This run uses the ASAP7 PDK with modified .lib files. The gates' delay, capacitance and power values were changed, so the results differ from those of the original ASAP7. The other PDK files (.lef, .gds, wire RC) are unchanged.

$ cat src/rtl/imem_loader.sv
// ---------------------------------------------------------------------------
// imem_loader
//
// Loads a program image into the IF stage's instruction memory through its
// write port while holding the core in reset. Bytes arrive on a valid/ready
// stream and are packed big-endian into 32-bit words. Each word is written
// to the next word address, starting at ADDR_BASE. When the last word has
// been written, CoreRST is released so the core fetches the new image.
//
// Ports:
//   CLK       clock, rising edge
//   RST       synchronous active-high reset
//   Start     single-cycle load request (only honoured in IDLE or DONE)
//   Len       number of words to load, sampled with Start
//   In_Valid  byte-stream valid
//   In_Data   byte-stream data
//   In_Ready  loader accepts a byte this cycle
//   W_Addr    IMem byte address of the write
//   W_Ins     instruction word being written
//   WE        IMem write enable
//   Busy      load in progress
//   Done      last load completed (sticky until next Start / reset)
//   Err       last Start was rejected (sticky until next Start / reset)
//   CoreRST   core reset hold; low only once a load has completed
// ---------------------------------------------------------------------------
module imem_loader #(
    parameter logic [31:0] ADDR_BASE = 32'h0000_0000,
    parameter int          MAX_WORDS = 1024
) (
    input  logic        CLK,
    input  logic        RST,
    input  logic        Start,
    input  logic [15:0] Len,
    input  logic        In_Valid,
    input  logic [7:0]  In_Data,
    output logic        In_Ready,
    output logic [31:0] W_Addr,
    output logic [31:0] W_Ins,
    output logic        WE,
    output logic        Busy,
    output logic        Done,
    output logic        Err,
    output logic        CoreRST
);

    typedef enum logic [1:0] {
        IDLE  = 2'd0,
        RECV  = 2'd1,
        WRITE = 2'd2,
        DONE  = 2'd3
    } state_t;

    // One extra bit so a Len of 65535 compares correctly against any limit.
    localparam logic [16:0] MAX_W = 17'(MAX_WORDS);

    state_t      state_reg,    state_next;
    logic [15:0] len_reg,      len_next;
    logic [15:0] index_reg,    index_next;
    logic [1:0]  byte_cnt_reg, byte_cnt_next;
    logic [31:0] w_ins_reg,    w_ins_next;
    logic [31:0] w_addr_reg,   w_addr_next;
    logic        err_reg,      err_next;
    logic        we_reg,       we_next;
    logic        in_ready_reg, in_ready_next;
    logic        busy_reg,     busy_next;
    logic        done_reg,     done_next;
    logic        core_rst_reg, core_rst_next;

    logic        accept;
    logic [31:0] shifted_word;

    assign accept = In_Valid && in_ready_reg && (state_reg == RECV);

    // Big-endian packing: every accepted byte pushes the previous ones one
    // lane up, so after four bytes the first one sits in [31:24].
    assign shifted_word[7:0] = In_Data;
    generate
        for (genvar gi = 1; gi < 4; gi++) begin : g_lane
            assign shifted_word[gi*8 +: 8] = w_ins_reg[(gi-1)*8 +: 8];
        end
    endgenerate

    always_ff @(posedge CLK) begin
        if (RST) begin
            state_reg    <= IDLE;
            len_reg      <= '0;
            index_reg    <= '0;
            byte_cnt_reg <= '0;
            w_ins_reg    <= '0;
            w_addr_reg   <= ADDR_BASE;
            err_reg      <= 1'b0;
            we_reg       <= 1'b0;
            in_ready_reg <= 1'b0;
            busy_reg     <= 1'b0;
            done_reg     <= 1'b0;
            core_rst_reg <= 1'b1;
        end else begin
            state_reg    <= state_next;
            len_reg      <= len_next;
            index_reg    <= index_next;
            byte_cnt_reg <= byte_cnt_next;
            w_ins_reg    <= w_ins_next;
            w_addr_reg   <= w_addr_next;
            err_reg      <= err_next;
            we_reg       <= we_next;
            in_ready_reg <= in_ready_next;
            busy_reg     <= busy_next;
            done_reg     <= done_next;
            core_rst_reg <= core_rst_next;
        end
    end

    always_comb begin
        state_next    = state_reg;
        len_next      = len_reg;
        index_next    = index_reg;
        byte_cnt_next = byte_cnt_reg;
        w_ins_next    = w_ins_reg;
        err_next      = err_reg;

        case (state_reg)
            IDLE, DONE: begin
                if (Start) begin
                    byte_cnt_next = '0;
                    index_next    = '0;
                    if (Len == 16'd0) begin
                        state_next = DONE;
                        err_next   = 1'b0;
                    end else if ({1'b0, Len} > MAX_W) begin
                        state_next = IDLE;
                        err_next   = 1'b1;
                    end else begin
                        state_next = RECV;
                        len_next   = Len;
                        err_next   = 1'b0;
                    end
                end
            end
            RECV: begin
                if (accept) begin
                    w_ins_next    = shifted_word;
                    byte_cnt_next = byte_cnt_reg + 2'd1;
                    if (byte_cnt_reg == 2'd3) begin
                        state_next = WRITE;
                    end
                end
            end
            WRITE: begin
                index_next    = index_reg + 16'd1;
                byte_cnt_next = '0;
                if ((index_reg + 16'd1) == len_reg) begin
                    state_next = DONE;
                end else begin
                    state_next = RECV;
                end
            end
            default: begin
                state_next = IDLE;
            end
        endcase

        // Outputs are registered copies of what the next state implies, so
        // e.g. In_Ready falls in the same cycle the FSM enters WRITE.
        we_next       = (state_next == WRITE);
        in_ready_next = (state_next == RECV);
        busy_next     = (state_next == RECV) || (state_next == WRITE);
        done_next     = (state_next == DONE);
        core_rst_next = (state_next != DONE);
        // The address tracks the word index; it only changes on the WRITE
        // edge, so it is stable for the whole cycle WE is high.
        w_addr_next   = ADDR_BASE + {14'b0, index_next, 2'b00};
    end

    assign In_Ready = in_ready_reg;
    assign W_Addr   = w_addr_reg;
    assign W_Ins    = w_ins_reg;
    assign WE       = we_reg;
    assign Busy     = busy_reg;
    assign Done     = done_reg;
    assign Err      = err_reg;
    assign CoreRST  = core_rst_reg;

endmodule

$ cat config.mk
export PLATFORM = asap7
export DESIGN_NAME = imem_loader
export DESIGN_NICKNAME = d
export VERILOG_FILES = /design/src/rtl/imem_loader.sv
export SDC_FILE = /design/constraint.sdc
export NUM_CORES = 1
export LEC_CHECK = 0
export ABC_AREA = 0
export BC_NLDM_LIB_FILES = /design/modified/asap7sc7p5t_AO_RVT_FF_nldm_211120.lib /design/modified/asap7sc7p5t_INVBUF_RVT_FF_nldm_220122.lib /design/modified/asap7sc7p5t_OA_RVT_FF_nldm_211120.lib /design/modified/asap7sc7p5t_SIMPLE_RVT_FF_nldm_211120.lib /design/modified/asap7sc7p5t_SEQ_RVT_FF_nldm_220123.lib
export BUFFER_PORTS_ARGS = -buffer_cell BUFx4_ASAP7_75t_R
export CAP_MARGIN = 20
export CORE_MARGIN = 1
export CORE_UTILIZATION = 30
export CORNER = BC
export DETAILED_ROUTE_END_ITERATION = 10
export GPL_TIMING_DRIVEN = 0
export PLACE_DENSITY_LB_ADDON = 0.25
export SLEW_MARGIN = 20
export SYNTH_ARGS = -nofsm -noshare
export SYNTH_HDL_FRONTEND = slang
export SYNTH_SLANG_ARGS = --single-unit
$ cat constraint.sdc
# times in ps, capacitances in fF
create_clock -name CLK -period 360 [get_ports CLK]
set_input_delay 72 -clock CLK [delete_from_list [all_inputs] [get_ports CLK]]
set_output_delay 72 -clock CLK [all_outputs]
set_load 1 [all_outputs]
$ cat asap7_excerpts/config.mk
# Excerpt of asap7/config.mk
# The design's config.mk overrides what is set with ?=.
export DONT_USE_CELLS          = *x1p*_ASAP7* *xp*_ASAP7*
export DONT_USE_CELLS          += SDF* ICG*
export PLACE_DENSITY ?= 0.60
export MIN_ROUTING_LAYER       ?= M2
export MIN_CLK_ROUTING_LAYER   ?= M4
export MAX_ROUTING_LAYER       ?= M7
$ cat asap7_excerpts/tech.lef
# Excerpt of asap7/lef/asap7_tech_1x_201209.lef
LAYER M2
  TYPE ROUTING ;
  DIRECTION HORIZONTAL ;
  WIDTH 0.018 ;
  PITCH 0.045 0.036 ;
END M2
LAYER M3
  TYPE ROUTING ;
  DIRECTION VERTICAL ;
  PITCH 0.036 ;
  WIDTH 0.018 ;
END M3
LAYER M4
  TYPE ROUTING ;
  DIRECTION HORIZONTAL ;
  PITCH 0.048 ;
  WIDTH 0.024 ;
END M4
LAYER M5
  TYPE ROUTING ;
  DIRECTION VERTICAL ;
  PITCH 0.048 ;
  WIDTH 0.024 ;
END M5
LAYER M6
  TYPE ROUTING ;
  DIRECTION HORIZONTAL ;
  PITCH 0.064 ;
  WIDTH 0.032 ;
END M6
LAYER M7
  TYPE ROUTING ;
  DIRECTION VERTICAL ;
  PITCH 0.064 ;
  WIDTH 0.032 ;
  TYPE ROUTING ;
  DIRECTION VERTICAL ;
END M7
# Excerpt of asap7/lef/asap7sc7p5t_28_R_1x_220121a.lef
SITE asap7sc7p5t
  CLASS CORE ;
  SIZE 0.054 BY 0.270 ;
END asap7sc7p5t
$ cat asap7_excerpts/setRC.tcl
# Excerpt of asap7/setRC.tcl
# Resistance in kohm and capacitance in fF, per um of wire. Final timing uses extracted values instead.
set_layer_rc -layer M2 -resistance 4.62311E-02 -capacitance 1.84542E-01
set_layer_rc -layer M3 -resistance 3.63251E-02 -capacitance 1.53955E-01
set_layer_rc -layer M4 -resistance 2.03083E-02 -capacitance 1.89434E-01
set_layer_rc -layer M5 -resistance 1.93005E-02 -capacitance 1.71593E-01
set_layer_rc -layer M6 -resistance 1.18619E-02 -capacitance 1.76146E-01
set_layer_rc -layer M7 -resistance 1.25311E-02 -capacitance 1.47030E-01
set_wire_rc -signal -resistance 3.23151E-02 -capacitance 1.73323E-01
set_wire_rc -clock -resistance 5.13971E-02 -capacitance 1.44549E-01
$ cat asap7_excerpts/modified/cells.lib
/* modified .lib (not the original values) */
/* An excerpt, not the whole library; the values are the modified ones that the flow read. Cells:
   for some kinds of gate, the type with the most instances after synthesis (run 1). It also covers
   part of the worst setup path after synthesis (run 1). Some of that path's arcs have their delay
   table, with only the index points near the path's slews and loads. Where several tables fit an
   arc's edges, the slowest sets its delay; tables that set no delay on this path are left out. The
   other tables are samples, cut to their first index points. All files have the units and
   conditions of the first. Everything else is left out. */
/* /design/modified/asap7sc7p5t_AO_RVT_FF_nldm_211120.lib (modified) */
library (asap7sc7p5t_AO_RVT_FF_nldm_211120) {
  delay_model : table_lookup;
  capacitive_load_unit (1,ff);
  leakage_power_unit : "1pW";
  time_unit : "1ps";
  voltage_unit : "1V";
  nom_voltage : 0.77;
  lu_table_template (delay_template_7x7_x1) {
    variable_1 : input_net_transition;
    variable_2 : total_output_net_capacitance;
  }
  cell (AO21x1_ASAP7_75t_R) {
    area : 0.08748;
    leakage_power () {
      value : 100.879;
    }
    pin (Y) {
      direction : output;
      function : "(A1 * A2) + (B)";
    }
    pin (A1) {
      direction : input;
      capacitance : 0.496006;
      rise_capacitance : 0.496006;
      fall_capacitance : 0.489278;
    }
    pin (A2) {
      direction : input;
      capacitance : 0.507338;
      rise_capacitance : 0.507338;
      fall_capacitance : 0.507201;
    }
    pin (B) {
      direction : input;
      capacitance : 0.50757;
      rise_capacitance : 0.501454;
      fall_capacitance : 0.50757;
    }
  }
  cell (AO21x2_ASAP7_75t_R) {
    area : 0.10206;
    pin (Y) {
      direction : output;
      function : "(A1 * A2) + (B)";
      timing () {
        related_pin : "A1";
        timing_sense : positive_unate;
        timing_type : combinational;
        cell_fall (delay_template_7x7_x1) {
          index_1 ("10, 20, 40, 80");
          index_2 ("1.44, 2.88");
          values ( \
            "26.6033, 30.1094", \
            "31.0937, 34.5394", \
            "38.4063, 41.9932", \
            "48.6385, 52.3564" \
          );
        }
      }
    }
    pin (A1) {
      direction : input;
      capacitance : 0.495708;
      rise_capacitance : 0.495708;
      fall_capacitance : 0.490326;
    }
    pin (A2) {
      direction : input;
      capacitance : 0.508446;
      rise_capacitance : 0.508386;
      fall_capacitance : 0.508446;
    }
    pin (B) {
      direction : input;
      capacitance : 0.508649;
      rise_capacitance : 0.502893;
      fall_capacitance : 0.508649;
    }
  }
}
/* /design/modified/asap7sc7p5t_INVBUF_RVT_FF_nldm_220122.lib (modified) */
library (asap7sc7p5t_INVBUF_RVT_FF_nldm_211120) {
  lu_table_template (delay_template_7x7_x1) {
    variable_1 : input_net_transition;
    variable_2 : total_output_net_capacitance;
  }
  power_lut_template (power_template_7x7_x1) {
    variable_1 : input_transition_time;
    variable_2 : total_output_net_capacitance;
  }
  cell (BUFx2_ASAP7_75t_R) {
    area : 0.0729;
    leakage_power () {
      value : 94.8067;
    }
    pin (Y) {
      direction : output;
      function : "A";
      internal_power () {
        related_pin : "A";
        rise_power (power_template_7x7_x1) {
          index_1 ("5, 10");
          index_2 ("1.44, 2.88");
          values ( \
            "0.340214, 0.355739", \
            "0.33003, 0.343549" \
          );
        }
      }
    }
    pin (A) {
      direction : input;
      capacitance : 0.507797;
      rise_capacitance : 0.507797;
      fall_capacitance : 0.507501;
    }
  }
  cell (BUFx6f_ASAP7_75t_R) {
    area : 0.1458;
    pin (Y) {
      direction : output;
      function : "A";
      timing () {
        related_pin : "A";
        timing_sense : positive_unate;
        timing_type : combinational;
        cell_fall (delay_template_7x7_x1) {
          index_1 ("5, 10, 20, 40");
          index_2 ("2.88, 5.76");
          values ( \
            "20.1754, 22.9969", \
            "23.1216, 25.9225", \
            "28.4422, 31.2865", \
            "36.0786, 39.0807" \
          );
        }
      }
    }
    pin (A) {
      direction : input;
      capacitance : 1.17318;
      rise_capacitance : 1.17318;
      fall_capacitance : 1.17007;
    }
  }
  cell (INVx1_ASAP7_75t_R) {
    area : 0.04374;
    leakage_power () {
      value : 30.3331;
    }
    pin (Y) {
      direction : output;
      function : "!A";
      timing () {
        related_pin : "A";
        timing_sense : negative_unate;
        timing_type : combinational;
        cell_rise (delay_template_7x7_x1) {
          index_1 ("5, 10, 20");
          index_2 ("0.72, 1.44, 2.88");
          values ( \
            "8.80318, 12.1505, 18.705", \
            "11.3083, 15.0008, 21.5258", \
            "14.8536, 19.7584, 27.4871" \
          );
        }
      }
    }
    pin (A) {
      direction : input;
      capacitance : 0.670042;
      rise_capacitance : 0.670004;
      fall_capacitance : 0.670042;
    }
  }
}
/* /design/modified/asap7sc7p5t_OA_RVT_FF_nldm_211120.lib (modified) */
library (asap7sc7p5t_OA_RVT_FF_nldm_211120) {
  lu_table_template (delay_template_7x7_x1) {
    variable_1 : input_net_transition;
    variable_2 : total_output_net_capacitance;
  }
  power_lut_template (power_template_7x7_x1) {
    variable_1 : input_transition_time;
    variable_2 : total_output_net_capacitance;
  }
  cell (OA211x2_ASAP7_75t_R) {
    area : 0.11664;
    leakage_power () {
      value : 141.732;
    }
    pin (Y) {
      direction : output;
      function : "(A1 * B * C) + (A2 * B * C)";
      timing () {
        related_pin : "A1";
        timing_sense : positive_unate;
        timing_type : combinational;
        cell_rise (delay_template_7x7_x1) {
          index_1 ("5, 10");
          index_2 ("1.44, 2.88, 5.76");
          values ( \
            "28.6513, 32.9204, 39.9712", \
            "30.7525, 34.8799, 41.9647" \
          );
        }
      }
      internal_power () {
        related_pin : "C";
        when : "(!A1 * A2 * B)";
        rise_power (power_template_7x7_x1) {
          index_1 ("5, 10, 20");
          index_2 ("1.44, 2.88");
          values ( \
            "0.275733, 0.282941", \
            "0.273176, 0.28014", \
            "0.270002, 0.275886" \
          );
        }
      }
    }
    pin (A1) {
      direction : input;
      capacitance : 0.367993;
      rise_capacitance : 0.364915;
      fall_capacitance : 0.367993;
    }
    pin (A2) {
      direction : input;
      capacitance : 0.387885;
      rise_capacitance : 0.387646;
      fall_capacitance : 0.387885;
    }
    pin (B) {
      direction : input;
      capacitance : 0.297172;
      rise_capacitance : 0.297172;
      fall_capacitance : 0.292598;
    }
    pin (C) {
      direction : input;
      capacitance : 0.304137;
      rise_capacitance : 0.304137;
      fall_capacitance : 0.298617;
    }
  }
}
/* /design/modified/asap7sc7p5t_SIMPLE_RVT_FF_nldm_211120.lib (modified) */
library (asap7sc7p5t_SIMPLE_RVT_FF_nldm_250407) {
  lu_table_template (delay_template_7x7) {
    variable_1 : input_net_transition;
    variable_2 : total_output_net_capacitance;
  }
  cell (AND2x2_ASAP7_75t_R) {
    area : 0.08748;
    cell_leakage_power : 67.6282;
    leakage_power () {
      value : 67.6282;
    }
    pin (Y) {
      direction : output;
      function : "(A * B)";
      timing () {
        related_pin : "A";
        timing_sense : positive_unate;
        timing_type : combinational;
        cell_rise (delay_template_7x7) {
          index_1 ("5, 10, 20");
          index_2 ("1.44, 2.88, 5.76");
          values ( \
            "24.0421, 28.1588, 35.2602", \
            "25.6468, 29.7596, 36.8516", \
            "28.5107, 32.6453, 39.7584" \
          );
        }
      }
    }
    pin (A) {
      direction : input;
      capacitance : 0.407179;
      rise_capacitance : 0.407179;
      fall_capacitance : 0.39905;
    }
    pin (B) {
      direction : input;
      capacitance : 0.415448;
      rise_capacitance : 0.41482;
      fall_capacitance : 0.415448;
    }
  }
  cell (MAJx2_ASAP7_75t_R) {
    area : 0.13122;
    cell_leakage_power : 107.23;
    leakage_power () {
      value : 107.23;
    }
    pin (Y) {
      direction : output;
      function : "(A * B) + (A * C) + (B * C)";
      timing () {
        related_pin : "A";
        timing_sense : positive_unate;
        timing_type : combinational;
        cell_rise (delay_template_7x7) {
          index_1 ("5, 10");
          index_2 ("1.44, 2.88");
          values ( \
            "17.918, 20.6902", \
            "19.4753, 22.2432" \
          );
        }
      }
    }
    pin (A) {
      direction : input;
      capacitance : 0.462062;
      rise_capacitance : 0.462062;
      fall_capacitance : 0.461848;
    }
    pin (B) {
      direction : input;
      capacitance : 0.87549;
      rise_capacitance : 0.867755;
      fall_capacitance : 0.87549;
    }
    pin (C) {
      direction : input;
      capacitance : 0.753942;
      rise_capacitance : 0.752157;
      fall_capacitance : 0.753942;
    }
  }
  cell (NAND2x1_ASAP7_75t_R) {
    area : 0.08748;
    cell_leakage_power : 83.246;
    leakage_power () {
      value : 83.246;
    }
    pin (Y) {
      direction : output;
      function : "(!A) + (!B)";
      timing () {
        related_pin : "A";
        timing_sense : negative_unate;
        timing_type : combinational;
        cell_rise (delay_template_7x7) {
          index_1 ("5, 10");
          index_2 ("0.72, 1.44");
          values ( \
            "8.29779, 10.4402", \
            "10.0516, 12.2068" \
          );
        }
      }
    }
    pin (A) {
      direction : input;
      capacitance : 0.895553;
      rise_capacitance : 0.895553;
      fall_capacitance : 0.867607;
    }
    pin (B) {
      direction : input;
      capacitance : 0.896856;
      rise_capacitance : 0.89552;
      fall_capacitance : 0.896856;
    }
  }
  cell (NOR2x1_ASAP7_75t_R) {
    area : 0.08748;
    cell_leakage_power : 44.4967;
    leakage_power () {
      value : 44.4967;
    }
    pin (Y) {
      direction : output;
      function : "(!A * !B)";
      timing () {
        related_pin : "A";
        timing_sense : negative_unate;
        timing_type : combinational;
        cell_rise (delay_template_7x7) {
          index_1 ("5, 10");
          index_2 ("0.72, 1.44");
          values ( \
            "9.26698, 11.8471", \
            "10.9315, 13.594" \
          );
        }
      }
    }
    pin (A) {
      direction : input;
      capacitance : 1.00228;
      rise_capacitance : 0.96853;
      fall_capacitance : 1.00228;
    }
    pin (B) {
      direction : input;
      capacitance : 1.01585;
      rise_capacitance : 1.01585;
      fall_capacitance : 1.01405;
    }
  }
  cell (OR3x1_ASAP7_75t_R) {
    area : 0.08748;
    cell_leakage_power : 87.368;
    leakage_power () {
      value : 87.368;
    }
    pin (Y) {
      direction : output;
      function : "(A) + (B) + (C)";
    }
    pin (A) {
      direction : input;
      capacitance : 0.562178;
      rise_capacitance : 0.562178;
      fall_capacitance : 0.561122;
    }
    pin (B) {
      direction : input;
      capacitance : 0.527341;
      rise_capacitance : 0.517256;
      fall_capacitance : 0.527341;
    }
    pin (C) {
      direction : input;
      capacitance : 0.55579;
      rise_capacitance : 0.54452;
      fall_capacitance : 0.55579;
    }
  }
  cell (OR4x1_ASAP7_75t_R) {
    area : 0.10206;
    pin (Y) {
      direction : output;
      function : "(A) + (B) + (C) + (D)";
      timing () {
        related_pin : "C";
        timing_sense : positive_unate;
        timing_type : combinational;
        cell_fall (delay_template_7x7) {
          index_1 ("10, 20");
          index_2 ("0.72, 1.44");
          values ( \
            "35.7481, 39.7074", \
            "38.1865, 42.1409" \
          );
        }
      }
    }
    pin (A) {
      direction : input;
      capacitance : 0.56496;
      rise_capacitance : 0.56496;
      fall_capacitance : 0.563627;
    }
    pin (B) {
      direction : input;
      capacitance : 0.527735;
      rise_capacitance : 0.517844;
      fall_capacitance : 0.527735;
    }
    pin (C) {
      direction : input;
      capacitance : 0.526607;
      rise_capacitance : 0.515713;
      fall_capacitance : 0.526607;
    }
    pin (D) {
      direction : input;
      capacitance : 0.542181;
      rise_capacitance : 0.530336;
      fall_capacitance : 0.542181;
    }
  }
  cell (OR5x2_ASAP7_75t_R) {
    area : 0.13122;
    pin (Y) {
      direction : output;
      function : "(A) + (B) + (C) + (D) + (E)";
      timing () {
        related_pin : "D";
        timing_sense : positive_unate;
        timing_type : combinational;
        cell_fall (delay_template_7x7) {
          index_1 ("5, 10, 20");
          index_2 ("2.88, 5.76");
          values ( \
            "57.7291, 65.6276", \
            "59.067, 66.9619", \
            "61.3349, 69.236" \
          );
        }
      }
    }
    pin (A) {
      direction : input;
      capacitance : 0.487846;
      rise_capacitance : 0.487846;
      fall_capacitance : 0.486555;
    }
    pin (B) {
      direction : input;
      capacitance : 0.449387;
      rise_capacitance : 0.439611;
      fall_capacitance : 0.449387;
    }
    pin (C) {
      direction : input;
      capacitance : 0.447676;
      rise_capacitance : 0.437307;
      fall_capacitance : 0.447676;
    }
    pin (D) {
      direction : input;
      capacitance : 0.44757;
      rise_capacitance : 0.436556;
      fall_capacitance : 0.44757;
    }
    pin (E) {
      direction : input;
      capacitance : 0.483667;
      rise_capacitance : 0.47202;
      fall_capacitance : 0.483667;
    }
  }
  cell (TIELOx1_ASAP7_75t_R) {
    area : 0.04374;
    cell_leakage_power : 1.17726;
    leakage_power () {
      value : 1.17726;
    }
    pin (L) {
      direction : output;
      function : "0";
    }
  }
  cell (XNOR2x1_ASAP7_75t_R) {
    area : 0.17496;
    pin (Y) {
      direction : output;
      function : "(A * B) + (!A * !B)";
      timing () {
        related_pin : "A";
        timing_sense : positive_unate;
        timing_type : combinational;
        when : "B";
        cell_fall (delay_template_7x7) {
          index_1 ("20, 40");
          index_2 ("0.72, 1.44");
          values ( \
            "28.9071, 31.6982", \
            "35.472, 38.3321" \
          );
        }
      }
    }
    pin (A) {
      direction : input;
      capacitance : 1.31135;
      rise_capacitance : 1.27653;
      fall_capacitance : 1.31135;
    }
    pin (B) {
      direction : input;
      capacitance : 1.32541;
      rise_capacitance : 1.31426;
      fall_capacitance : 1.32541;
    }
  }
  cell (XOR2x2_ASAP7_75t_R) {
    area : 0.16038;
    cell_leakage_power : 118.29;
    leakage_power () {
      value : 118.29;
    }
    pin (Y) {
      direction : output;
      function : "(A * !B) + (!A * B)";
    }
    pin (A) {
      direction : input;
      capacitance : 0.776744;
      rise_capacitance : 0.716601;
      fall_capacitance : 0.776744;
    }
    pin (B) {
      direction : input;
      capacitance : 0.843757;
      rise_capacitance : 0.843757;
      fall_capacitance : 0.838656;
    }
  }
}
/* /design/modified/asap7sc7p5t_SEQ_RVT_FF_nldm_220123.lib (modified) */
library (asap7sc7p5t_SEQ_RVT_FF_nldm_220123) {
  lu_table_template (delay_template_7x7) {
    variable_1 : input_net_transition;
    variable_2 : total_output_net_capacitance;
  }
  power_lut_template (passive_power_template_7x1) {
    variable_1 : input_transition_time;
  }
  cell (DFFHQNx1_ASAP7_75t_R) {
    area : 0.2916;
    leakage_power () {
      value : 100.968;
    }
    pin (QN) {
      direction : output;
      function : "IQN";
      timing () {
        related_pin : "CLK";
        timing_sense : non_unate;
        timing_type : rising_edge;
        cell_fall (delay_template_7x7) {
          index_1 ("5, 10, 20");
          index_2 ("0.72, 1.44");
          values ( \
            "30.9322, 34.3574", \
            "32.3962, 35.8244", \
            "35.0026, 38.4318" \
          );
        }
      }
    }
    pin (CLK) {
      direction : input;
      capacitance : 0.396728;
      rise_capacitance : 0.393261;
      fall_capacitance : 0.396728;
      internal_power () {
        when : "(!D * !QN)";
        fall_power (passive_power_template_7x1) {
          index_1 ("5, 10, 20");
          values ( \
            "0.781034, 0.774729, 0.769118" \
          );
        }
      }
    }
    pin (D) {
      direction : input;
      capacitance : 0.472226;
      rise_capacitance : 0.472226;
      fall_capacitance : 0.470635;
    }
    ff (IQN,IQNN) {
      clocked_on : "CLK";
      next_state : "!D";
    }
  }
}
Results with the modified .lib:
---- After elaboration in Yosys (flattened, before gate mapping) ----
Index checks and enable logic that the tools add are counted.
word-level totals
  logic and storage cells ................. 52
  register bits after elaboration ......... 90
operators by class
  multiplexer cells ....................... 14
  reduce and logical (&&, ||, !) cells .... 10
  add/subtract/negate cells ............... 2
  $lt $le $gt $ge ......................... 1
  equal/unequal tests ..................... 11
  bitwise logic cells ..................... 2
operators with widths
  cell                   number
  $pmux 16 s2            1
  $add 16x1->16 const B  1
  $eq 16x16->1           1
  $gt 16x11->1 const B   1
  $logic_not 16->1       1
  $mux 16                1
  $mux 2                 7
  $pmux 2 s3             2
  $eq 2x2->1 const B     5
  $ne 2x2->1 const B     3
  $reduce_and 2->1       3
  $eq 2x1->1 const B     2
  $reduce_and 4->1       1
  $mux 1                 3
  $add 2x1->2 const B    1
  $logic_and 1x1->1      2
  $logic_not 2->1        1
  $not 1->1              2
  $reduce_or 2->1        1
  $logic_or 1x1->1       1

---- Logic depth before layout (Yosys ltp) ----
Gate-level depths: netlist (run 1).
  depth after elaboration ................. 7
  gate-level depth with buffers ........... 8
  mapped depth without buffers ............ 6

---- Worst setup path after synthesis (run 1) ----
No wires, ideal clock.
  kind .................................... flip-flop to flip-flop
  start point ............................. register, netlist name W_Addr[6]
  end point ............................... register busy_reg (netlist: Busy)
  arrival time ............................ 342.4 ps
  slack ................................... 8.3 ps
  library setup time ...................... 9.3 ps
  cell stages (with the launch flop) ...... 9
  clock period less this slack ............ 351.7 ps
  required time ........................... 350.7 ps
  cells stage by stage .................... DFFHQNx1 -> BUFx6f -> OR4x1 -> BUFx6f -> OR5x1 -> XNOR2x1 -> OR4x1 -> OR5x2 -> AO21x2
RTL lines
  item                    RTL line  RTL
  end signal: assignment  107       busy_reg <= busy_next;
  end: declaration        65        logic busy_reg, busy_next;

---- Cells and area after synthesis (run 1), for the excerpt's cell types ----
cells by type
  cell                           number  area of all instances (um2)
  BUFx2                          81      5.905
  DFFHQNx1                       74      21.578
  INVx1                          67      2.931
  OA211x2                        45      5.249
  NAND2x1                        43      3.762
  NOR2x1                         18      1.575
  OR3x1                          18      1.575
  OR4x1                          16      1.633
  AO21x1                         15      1.312
  XOR2x2                         10      1.604
  AND2x2                         10      0.875
  BUFx6f                         6       0.875
  XNOR2x1                        5       0.875
  MAJx2                          1       0.131
  OR5x2                          1       0.131
  AO21x2                         1       0.102
  TIELOx1                        1       0.044
  types not in the excerpt (22)  72      8.675
  total                          484     58.830

---- Cell delays on the worst setup path before layout (run 1) ----
No wires, ideal clock.
launch
  kind .................................... flip-flop to flip-flop
  clock arrival at the launching flip-flop .. 0.0 ps
arc by arc
  cell      timing arc  edges         slew at the input (ps)  output load (fF)  cell delay (ps)
  DFFHQNx1  CLK -> QN   rise -> fall  0.0                     1.17              31.6
  BUFx6f    A -> Y      fall -> fall  15.0                    4.89              27.8
  OR4x1     B -> Y      fall -> fall  13.4                    1.17              37.6
  BUFx6f    A -> Y      fall -> fall  17.4                    5.42              29.5
  OR5x1     D -> Y      fall -> fall  14.3                    2.76              56.0
  XNOR2x1   A -> Y      fall -> fall  30.6                    0.53              31.6
  OR4x1     C -> Y      fall -> fall  16.1                    0.45              35.7
  OR5x2     D -> Y      fall -> fall  11.7                    3.54              61.3
  AO21x2    A1 -> Y     fall -> fall  27.2                    0.47              31.4
end of the path
  arrival time ............................ 342.4 ps
  required time ........................... 350.7 ps
  slack ................................... 8.3 ps

Results with the modified .lib:
==> results.py, run 1 <==
metrics = {
    "logic_synthesis": {
        "async_reset_ff_share_pct": 0,
        "netlist_area_um2": 58.83,
        "synthFlopType": "DFFHQNx1",
        "ys.warnings.count": 1,
        "synth.avg_cell_area_um2": 0.1215,
        "synth.most_common_cell": "BUFx2",
        "yosys.cell_types.count": 39,
        "synth_seq_cells": 74,
        "synth.area.top_cells": "DFFHQNx1 37%, BUFx2 10%, OA211x2 8.9%",
        "synth_area_leader_cell": "DFFHQNx1",
        "ys_seq_area_share_pct": 36.68,
        "syn_inst": 484,
        "synth_common_cells": "81 x BUFx2, 74 x DFFHQNx1, 67 x INVx1, 45 x OA211x2, 43 x NAND2x1",
        "yosysTopAreaCellShare_pct": 36.68,
    },
    "setup_path": {
        "slowest_delay_ps": 63,
        "rrSetupSlack_ps": 5,
        "required_ps": 444,
        "crit_path_frequent_cell": "OR4x1",
        "startpoint_type": "register",
        "crit_family": "simple AND/OR/NAND/NOR gates",
        "crit_chain": "OR3x2 > BUFx6f > OR4x1 > XNOR2x1 > OR4x1 > OR5x2 > AO21x2",
        "critical_path.endpoint_type": "register",
        "crit_buf_inv": 1,
        "reg2reg_from": "W_Addr[2]$_SDFFE_PP0P_",
        "worstReg2RegEnd": "Busy$_SDFF_PP0_",
        "worstPathArrival_ps": 440,
        "critPathMaxFanout": 9,
        "slowest_stage": "OR5x2",
        "worstRegToRegCells": 7,
        "worstSetupPathType": "reg -> reg",
    },
    "floorplanning": {
        "ioPinCount": 98,
        "core_area_um2": 191.8,
        "die_area_um2": 256.1,
        "initial_core_util_pct": 30.67,
        "die_x_um": 16.00,
        "rows": 51,
        "chipHeight_um": 16.00,
    },
    "placement": {
        "io_buffer_count": 80,
        "gp_congestion": 0.5836,
        "hpwlAfterDp_um": 1031,
        "dp.cells": 681,
    },
    "finish": {
        "syn_to_final_growth_pct": 23.92,
        "diodes": 0,
        "drive_gt1_share_pct": 50.58,
        "finalNetCount": 624,
        "instances_no_fill": 703,
        "largest_reg_flops": 32,
    },
    "timing": {
        "finalHoldViolations": 0,
        "slew_violations": 0,
        "tightest_slew_ps": 97.37,
        "slew_headroom_pct": 69.57,
        "fin_worst_skew_ps": 4.430,
        "timing.hold.ws_ps": 26.97,
        "period_share_pct": 98.73,
        "setup_violations": 0,
        "finalCriticalPeriod_ps": 355.4,
        "fmax_ghz": 2.813,
    },
    "min_path": {
        "whs_endpoint": "W_Addr[12]$_SDFFE_PP0P_",
        "holdPathStages": 2,
        "min_from": "RST",
        "hp-class": "in -> reg",
    },
    "drt": {
        "wirelength_um": 1324,
        "routed-via-count": 4287,
        "drt-pass1-iter-count": 4,
        "viasPerCell": 6.098,
        "drcViolationCount": 0,
        "ant_nets": 0,
        "drt-initial-drc-count": 131,
        "wl_per_cell_um": 1.883,
    },
    "cts": {
        "cts_hold_buf": 0,
        "ctsHtreeMaxLevel": 3,
        "clockBufferDepth": 2,
        "numCtsBuffers": 9,
        "cts_root_buf": "BUFx4",
        "clock_latency_ps": 84,
        "cts_tree": "done",
        "cts_sinks": 74,
        "path_clk_slew_ps": 28,
    },
    "global_route": {
        "grt_pass1_wl_um": 2069,
        "grt_pass1_vias": 4039,
        "grt-ovfl-total": 0,
        "grt_max_degree": 15,
        "grt_use_total_pct": 6.355,
    },
    "power_and_ir_drop": {
        "max-vdd-ir-drop_v": 0.002462,
        "power_density_nw_per_um2": 8693,
        "leakagePower_uw": 0.05312,
    },
    "outcome": {
        "status": "completed",
    },
    "run": {
        "drv_cap": 0,
    },
}
[power by group]
group | internal, uW | switching [uW] | total, uW
combinational | 25.9 | 13.0 | 39.0
sequential | 330 | 0.511 | 331
clock | 161 | 103 | 264
total | 517 | 116 | 634
[logic make-up (layout without fill, tap and decap cells)]
| group | count (synthesis) | after routing | synth area share, % |
|---|---|---|---|
| flip-flops | 74 | 74 | 36.68 |
| AND/OR/NAND/NOR | 133 | 133 | 21.07 |
| AO/OA/AOI/OAI | 96 | 96 | 18.66 |
| XOR/XNOR | 23 | 23 | 6.394 |
| adder cells (fa/ha/maj) | 1 | 1 | 0.2230 |
| other | 1 | 16 | 0.07435 |
| buffers and inverters | 156 | 258 | 16.90 |
[layout make-up]
class / count / area, um^2
buffer: 86 / 6.634
clock buffer: 10 / 1.356
multi-input combinational: 253 / 27.32
tap: 102 / 2.974
timing repair buffer: 89 / 8.923
clock inverter: 6 / 0.4374
fill: 991 / 118.9
sequential: 74 / 21.62
inverter: 67 / 2.931
tie: 16 / 0.6998
[worst register-to-register path: cells and delay by family (launching register included)]
family / cells / stage delay [ps]
DFF: 1 / 57
buffers and inverters: 1 / 34
and+or+nand+nor: 4 / 198
AOI/OAI and AO/OA: 1 / 33
xor gates and xnor gates: 1 / 34
[cell usage in the layout, fill, tap and decap left out, drive strengths merged, types with 3 or more instances in the layout]
| cell | synthesis | final |
|---|---|---|
| AOI21 | 8 | 8 |
| AND2 | 11 | 11 |
| OR2 | 11 | 11 |
| OAI21 | 3 | 3 |
| OA21 | 15 | 15 |
| DFFHQN | 74 | 74 |
| XNOR2 | 13 | 13 |
| OA211 | 45 | 45 |
| OR4 | 17 | 17 |
| NOR2 | 18 | 18 |
| OR5 | 5 | 5 |
| BUF | 89 | 185 |
| OR3 | 20 | 20 |
| AO21 | 16 | 16 |
| NAND2 | 43 | 43 |
| INV | 67 | 73 |
| XOR2 | 10 | 10 |
| AND3 | 4 | 4 |
| TIELO | 1 | 16 |
| OAI22 | 3 | 3 |
| AOI211 | 3 | 3 |
[worst max path at each step]
| stage | startpoint | endpoint | slack, ps | cells past startpoint |
|---|---|---|---|---|
| floorplan | W_Addr[6]$_SDFFE_PP0P_ | Busy$_SDFF_PP0_ | 8 | 8 |
| global placement | Len[7] | len_reg[1]$_SDFFE_PP0P_ | -44 | 8 |
| detailed placement | Len[7] | len_reg[3]$_SDFFE_PP0P_ | -46 | 8 |
| CTS | W_Addr[3]$_SDFFE_PP0P_ | Busy$_SDFF_PP0_ | 0.3 | 8 |
| global route | W_Addr[2]$_SDFFE_PP0P_ | Busy$_SDFF_PP0_ | -0.7 | 7 |
| finish | W_Addr[2]$_SDFFE_PP0P_ | Busy$_SDFF_PP0_ | 5 | 7 |
[layer usage]
layer,vias up,wire [um],track usage (%)
M1,1735,-,-
M2,2265,521,13.64
M3,232,612,12.06
M4,55,129,3.085
M5,0,61,2.354
M6,0,0,0
M7,-,0,0
[per-stage QoR]
stage	cell area (um^2)	worst slack [ps]	setup TNS [ps]	utilization, %	total power (uW)
6_report	72.90	4.564	0	38.00	633.7
5_1_grt	72.90	-0.7347	-0.8370	38.00	650.3
4_1_cts	72.64	0.3324	0	37.86	638.3
3_5_place_dp	70.63	-45.96	-478.0	36.81	383.0
3_3_place_gp	70.63	-44.46	-462.2	36.81	382.8
2_1_floorplan	59.49	8.290	0	-	363.9
[timing repair]
item                       4_1_cts  5_1_grt
setup buffers                    3        4
pin swaps                        5        8
resized for setup                0        4
gates cloned                     1        1
setup endpoints to repair        5       15
(Power assumes the default switching activity.)
==> inputs of run 2 (changes only) <==
--- a/config.mk
+++ b/config.mk
@@ -14,7 +14,7 @@
 export CORNER = BC
 export DETAILED_ROUTE_END_ITERATION = 10
 export GPL_TIMING_DRIVEN = 0
-export PLACE_DENSITY_LB_ADDON = 0.25
+export PLACE_DENSITY = 0.53
 export SLEW_MARGIN = 20
 export SYNTH_ARGS = -nofsm -noshare
 export SYNTH_HDL_FRONTEND = slang
Results with the modified .lib:
==> run 2 against run 1 <==
  * Routed wire length rose by 0.60%
  * Critical path type unchanged
  * Clock skew fell by 0.47 ps
  * Largest power group unchanged
  * Maximum frequency barely moved
  * First-iteration DRC count rose by 0.76%
  * Sequential cell count did not move
  * Sequential share of layout area fell by 0.28 points
==> results.py, run 2 (synthesis results as in run 1) <==
metrics = {
    "power_and_ir_drop": {
        "max-vdd-ir-drop_v": 0.004081,
        "power_density_nw_per_um2": 9369,
        "internal-power_uw": 570.9,
        "p_switching_uw": 118.4,
        "clockPowerShare_pct": 46.4,
        "pwr-share-seq_pct": 48.0,
        "leakagePower_uw": 0.05426,
        "swShare_pct": 17.18,
        "finalPower_uw": 689.4,
        "combPwrFrac_pct": 5.6,
    },
    "global_route": {
        "grt_use_total_pct": 6.291,
        "grt_pass1_wl_um": 2050,
        "m3_usage_pct": 11.95,
        "grt_use_m2_pct": 13.91,
        "grt-ovfl-total": 0,
        "grt.busiest_layer": "M2",
        "grtUsagem4_pct": 3.024,
        "grt_max_degree": 15,
        "grt_pass1_vias": 4046,
    },
    "setup_path": {
        "worstPathArrival_ps": 439,
        "crit_path_frequent_cell": "OR4x1",
        "critical_path.endpoint_type": "register",
        "crit_chain": "OR3x2 > BUFx6f > OR4x1 > XNOR2x1 > OR4x1 > OR5x2 > AND2x4",
        "crit_family": "simple AND/OR/NAND/NOR gates",
        "slowest_stage": "OR5x2",
        "worstSetupPathType": "reg -> reg",
        "critPathMaxFanout": 6,
        "crit_buf_inv": 1,
        "required_ps": 444,
        "startpoint_type": "register",
        "slowest_delay_ps": 66,
    },
    "drt": {
        "drt-initial-drc-count": 132,
        "routed-via-count": 4244,
        "drt-pass1-iter-count": 4,
        "drcViolationCount": 0,
        "ant_nets": 0,
        "wl_per_cell_um": 1.887,
        "viasPerCell": 6.011,
        "wirelength_um": 1332,
    },
    "cts": {
        "cts_tree": "done",
        "cts_hold_buf": 0,
        "cts_root_buf": "BUFx4",
        "cts_sinks": 74,
        "clockBufferDepth": 2,
        "ctsHtreeMaxLevel": 3,
        "path_clk_slew_ps": 28,
        "clock_latency_ps": 84,
        "numCtsBuffers": 9,
    },
    "floorplanning": {
        "chipHeight_um": 16.00,
        "die_area_um2": 256.1,
        "initial_core_util_pct": 30.67,
        "core_area_um2": 191.8,
        "ioPinCount": 98,
        "rows": 51,
        "die_x_um": 16.00,
    },
    "placement": {
        "hpwlAfterDp_um": 1030,
        "io_buffer_count": 80,
        "dp.cells": 681,
        "gp_congestion": 0.5983,
    },
    "timing": {
        "finalHoldViolations": 0,
        "slew_headroom_pct": 70.50,
        "finalCriticalPeriod_ps": 355.3,
        "rsz0062_at_grt": "no",
        "slew_violations": 0,
        "fin_worst_skew_ps": 3.958,
        "fmax_ghz": 2.814,
        "tightest_slew_ps": 94.41,
        "tns_ps": 0,
        "timing.hold.ws_ps": 26.14,
        "period_share_pct": 98.70,
        "setup_violations": 0,
    },
    "finish": {
        "final_cell_mix": "89 x BUFx4, 83 x BUFx2, 71 x DFFHQNx1, 67 x INVx1, 45 x OA211x2",
        "largest_reg_flops": 32,
        "syn_to_final_growth_pct": 25.08,
        "instances_no_fill": 706,
        "finalNetCount": 627,
        "drive_gt1_share_pct": 50.83,
        "final_common_cell": "BUFx4",
        "diodes": 0,
    },
    "outcome": {
        "status": "completed",
    },
    "run": {
        "drv_cap": 0,
    },
    "min_path": {
        "hp-class": "in -> reg",
    },
}
-- run 2: changes by cell type in the layout (fill, tap and decap cells not counted) --
cell	previous run	this run
BUFx24	1	2
BUFx3	7	9
BUFx6f	5	6
INVx4	2	0
INVx5	0	1
-- run 2: power groups by stage --
stage / clock network (uW) / registers [uW] / logic, uW
2_1_floorplan: 0 / 344 / 19.9
3_3_place_gp: 0 / 344 / 38.8
3_5_place_dp: 0 / 344 / 38.9
4_1_cts: 323 / 331 / 38.9
5_1_grt: 333 / 331 / 40.6
6_report: 320 / 331 / 38.9
-- run 2: routing by layer --
layer,up-vias,routed length (um)
M1,1738,-
M2,2235,554
M3,222,615
M4,49,113
M5,0,49
M6,0,0
M7,-,0
-- run 2: per-stage QoR --
stage	area (um^2)	setup WS, ps	util [%]
floorplan	59.49	8.290	-
global placement	70.63	-46.09	36.81
detailed placement	70.63	-46.24	36.81
CTS	73.00	1.879	38.05
global route	73.59	0.5652	38.36
finish	73.59	4.669	38.36
-- run 2: layout make-up --
type / count / area (um^2)
well taps: 102 / 2.974
tie cells: 16 / 0.6998
clock inverters: 5 / 0.3645
plain buffers: 86 / 6.634
fillers: 998 / 118.3
flip-flops and latches: 74 / 21.62
multi-input cells: 253 / 27.32
inverters: 67 / 2.931
repair buffers: 92 / 9.244
clock buffers: 11 / 1.793
-- run 2: final timing paths --
check / startpoint / to / slack (ps) / cells past startpoint
setup reg to reg: W_Addr[4]$_SDFFE_PP0P_ / In_Ready$_SDFF_PP0_ / 5 / 7
setup / recovery: W_Addr[4]$_SDFFE_PP0P_ / In_Ready$_SDFF_PP0_ / 5 / 7
hold reg to reg: len_reg[13]$_SDFFE_PP0P_ / len_reg[13]$_SDFFE_PP0P_ / 42 / 1
hold / removal: RST / W_Addr[12]$_SDFFE_PP0P_ / 26 / 2
-- run 2: repair_timing --
action,in CTS,in global routing
setup buffers,3,7
resized for setup,0,4
cloned,1,1
setup endpoints to repair,5,15
pin swaps,5,8
==> inputs of run 3 (changes only) <==
--- a/config.mk
+++ b/config.mk
@@ -10,11 +10,11 @@
 export BUFFER_PORTS_ARGS = -buffer_cell BUFx4_ASAP7_75t_R
 export CAP_MARGIN = 20
 export CORE_MARGIN = 1
-export CORE_UTILIZATION = 30
+export CORE_UTILIZATION = 37
 export CORNER = BC
 export DETAILED_ROUTE_END_ITERATION = 10
 export GPL_TIMING_DRIVEN = 0
-export PLACE_DENSITY = 0.53
+export PLACE_DENSITY = 0.62
 export SLEW_MARGIN = 20
 export SYNTH_ARGS = -nofsm -noshare
 export SYNTH_HDL_FRONTEND = slang
Results with the modified .lib:
==> run 3 against run 2 <==
  * Register-to-register slack better by 3 ps
  * Clock power rose by 6.6%
  * First-iteration DRC count decreased by 52%
  * Maximum frequency is 0.83% higher
  * Critical path depth increased by 1
  * Cell area rose by 0.22%
  * Hold slack better by 0.99 ps
  * Die area decreased by 17%
  * Utilization up 8.8 points
  * Critical endpoint unchanged
==> results.py, run 3 (synthesis results as in run 1) <==
metrics = {
    "global_route": {
        "grt_use_total_pct": 7.460,
        "grt-ovfl-total": 0,
        "grt_pass1_vias": 4140,
        "grt_max_degree": 14,
        "grt_pass1_wl_um": 1999,
    },
    "placement": {
        "gp_congestion": 0.5500,
        "io_buffer_count": 80,
        "hpwlAfterDp_um": 965,
        "place_ws_ps": -44.03,
        "place_area_um2": 70.33,
    },
    "floorplanning": {
        "die_x_um": 14.61,
        "rows": 46,
        "die_area_um2": 213.4,
        "chipHeight_um": 14.61,
        "initial_core_util_pct": 37.65,
        "ioPinCount": 98,
        "core_area_um2": 156.3,
    },
    "drt": {
        "ant_nets": 0,
        "drt-pass1-iter-count": 4,
        "viasPerCell": 6.149,
        "drcViolationCount": 0,
        "wl_per_cell_um": 1.800,
        "routed-via-count": 4304,
        "wirelength_um": 1260,
        "drt-initial-drc-count": 63,
    },
    "timing": {
        "worst_slack_ps": 7.577,
        "setup_violations": 0,
        "slew_headroom_pct": 70.05,
        "tns_ps": 0,
        "finalHoldViolations": 0,
        "tightest_slew_ps": 95.84,
        "period_share_pct": 97.90,
        "finalCriticalPeriod_ps": 352.4,
        "fmax_ghz": 2.838,
        "slew_violations": 0,
        "fin_worst_skew_ps": 4.307,
    },
    "finish": {
        "final_area_um2": 73.75,
        "final_cell_mix": "89 x BUFx4, 83 x BUFx2, 71 x DFFHQNx1, 67 x INVx1, 45 x OA211x2",
        "syn_to_final_growth_pct": 25.35,
        "diodes": 0,
        "final_common_cell": "BUFx4",
        "largest_reg_flops": 32,
        "drive_gt1_share_pct": 51.15,
        "finalNetCount": 631,
    },
    "cts": {
        "cts_tree": "done",
        "ctsHtreeMaxLevel": 3,
        "cts_hold_buf": 0,
        "path_clk_slew_ps": 28,
        "clock_latency_ps": 83,
        "clockBufferDepth": 2,
        "cts_root_buf": "BUFx4",
        "cts_sinks": 74,
        "numCtsBuffers": 9,
    },
    "setup_path": {
        "required_ps": 442,
        "startpoint_type": "register",
        "worstPathArrival_ps": 434,
        "critical_path.endpoint_type": "register",
        "critPathMaxFanout": 6,
        "worstSetupPathType": "reg -> reg",
    },
    "power_and_ir_drop": {
        "power_density_nw_per_um2": 9631,
        "finalPower_uw": 710.2,
        "leakagePower_uw": 0.05503,
        "max-vdd-ir-drop_v": 0.004246,
    },
    "outcome": {
        "status": "completed",
    },
    "run": {
        "drv_cap": 0,
    },
    "min_path": {
        "hp-class": "in -> reg",
    },
}
==> run 3: cell types whose count changed in the layout (fill, tap and decap cells not counted) <==
cell    delta
BUFx3      +6
BUFx6f     -1
INVx5      -1
BUFx12     +1
INVx2      -1
==> run 3: per-stage QoR <==
| stage | util, % | instances | hold WS, ps |
|---|---|---|---|
| 2_1_floorplan | - | 499 | 38.85 |
| 5_1_grt | 47.19 | 700 | 23.43 |
| 4_1_cts | 46.57 | 689 | 25.04 |
| 3_3_place_gp | 45.01 | 671 | 40.01 |
| 6_report | 47.19 | 700 | 27.13 |
| 3_5_place_dp | 45.01 | 671 | 40.11 |
==> run 3: cell type report <==
| class | count | area, um^2 |
|---|---|---|
| fillers | 876 | 82.52 |
| plain buffers | 86 | 6.634 |
| inverters | 67 | 2.931 |
| tie cells | 16 | 0.6998 |
| clock inverters | 3 | 0.2041 |
| flip-flops and latches | 74 | 21.62 |
| well taps | 92 | 2.683 |
| multi-input cells | 253 | 27.32 |
| repair buffers | 96 | 9.550 |
| clock buffers | 13 | 2.100 |
==> run 3: final timing paths <==
| kind | startpoint | end | depth (start not counted) | slack, ps |
|---|---|---|---|---|
| hold reg to reg | len_reg[12]$_SDFFE_PP0P_ | len_reg[12]$_SDFFE_PP0P_ | 1 | 42 |
| setup / recovery | W_Addr[6]$_SDFFE_PP0P_ | In_Ready$_SDFF_PP0_ | 8 | 8 |
| setup reg to reg | W_Addr[6]$_SDFFE_PP0P_ | In_Ready$_SDFF_PP0_ | 8 | 8 |
| hold / removal | RST | W_Addr[12]$_SDFFE_PP0P_ | 2 | 27 |
==> run 3: layer usage <==
| metal | share of wire (%) | vias up | wire length, um | track usage (%) |
|---|---|---|---|---|
| M3 | 47 | 225 | 597 | 14.36 |
| M6 | 0 | 0 | 0 | 0 |
| M7 | 0 | - | 0 | 0 |
| M5 | 3.8 | 0 | 48 | 2.611 |
| M1 | - | 1745 | - | - |
| M2 | 39 | 2275 | 492 | 15.69 |
| M4 | 9.6 | 59 | 121 | 3.832 |
==> run 3: report_power, final <==
part           internal [uW]  switching (uW)  total [uW]  leakage (uW)
registers                330           0.512         331       0.00824
clock network            242            98.9         341       0.00216
logic                   25.9            12.9        38.8        0.0446
total                    598             112         710        0.0550
==> run 3: timing repair <==
item / in CTS / in global routing
gates resized for setup: 0 / 5
gates cloned: 1 / 0
setup buffers: 2 / 13
pin swaps: 5 / 11
endpoints found under the setup margin: 5 / 15
==> run 3: critical path: stages (launching register included) <==
cell and delay (ps):
DFFHQNx2 49, OR4x1 40, BUFx6f 29, BUFx3 29, OR3x1 37, XNOR2x2 37
OR4x1 31, OR5x2 63, AND2x4 35
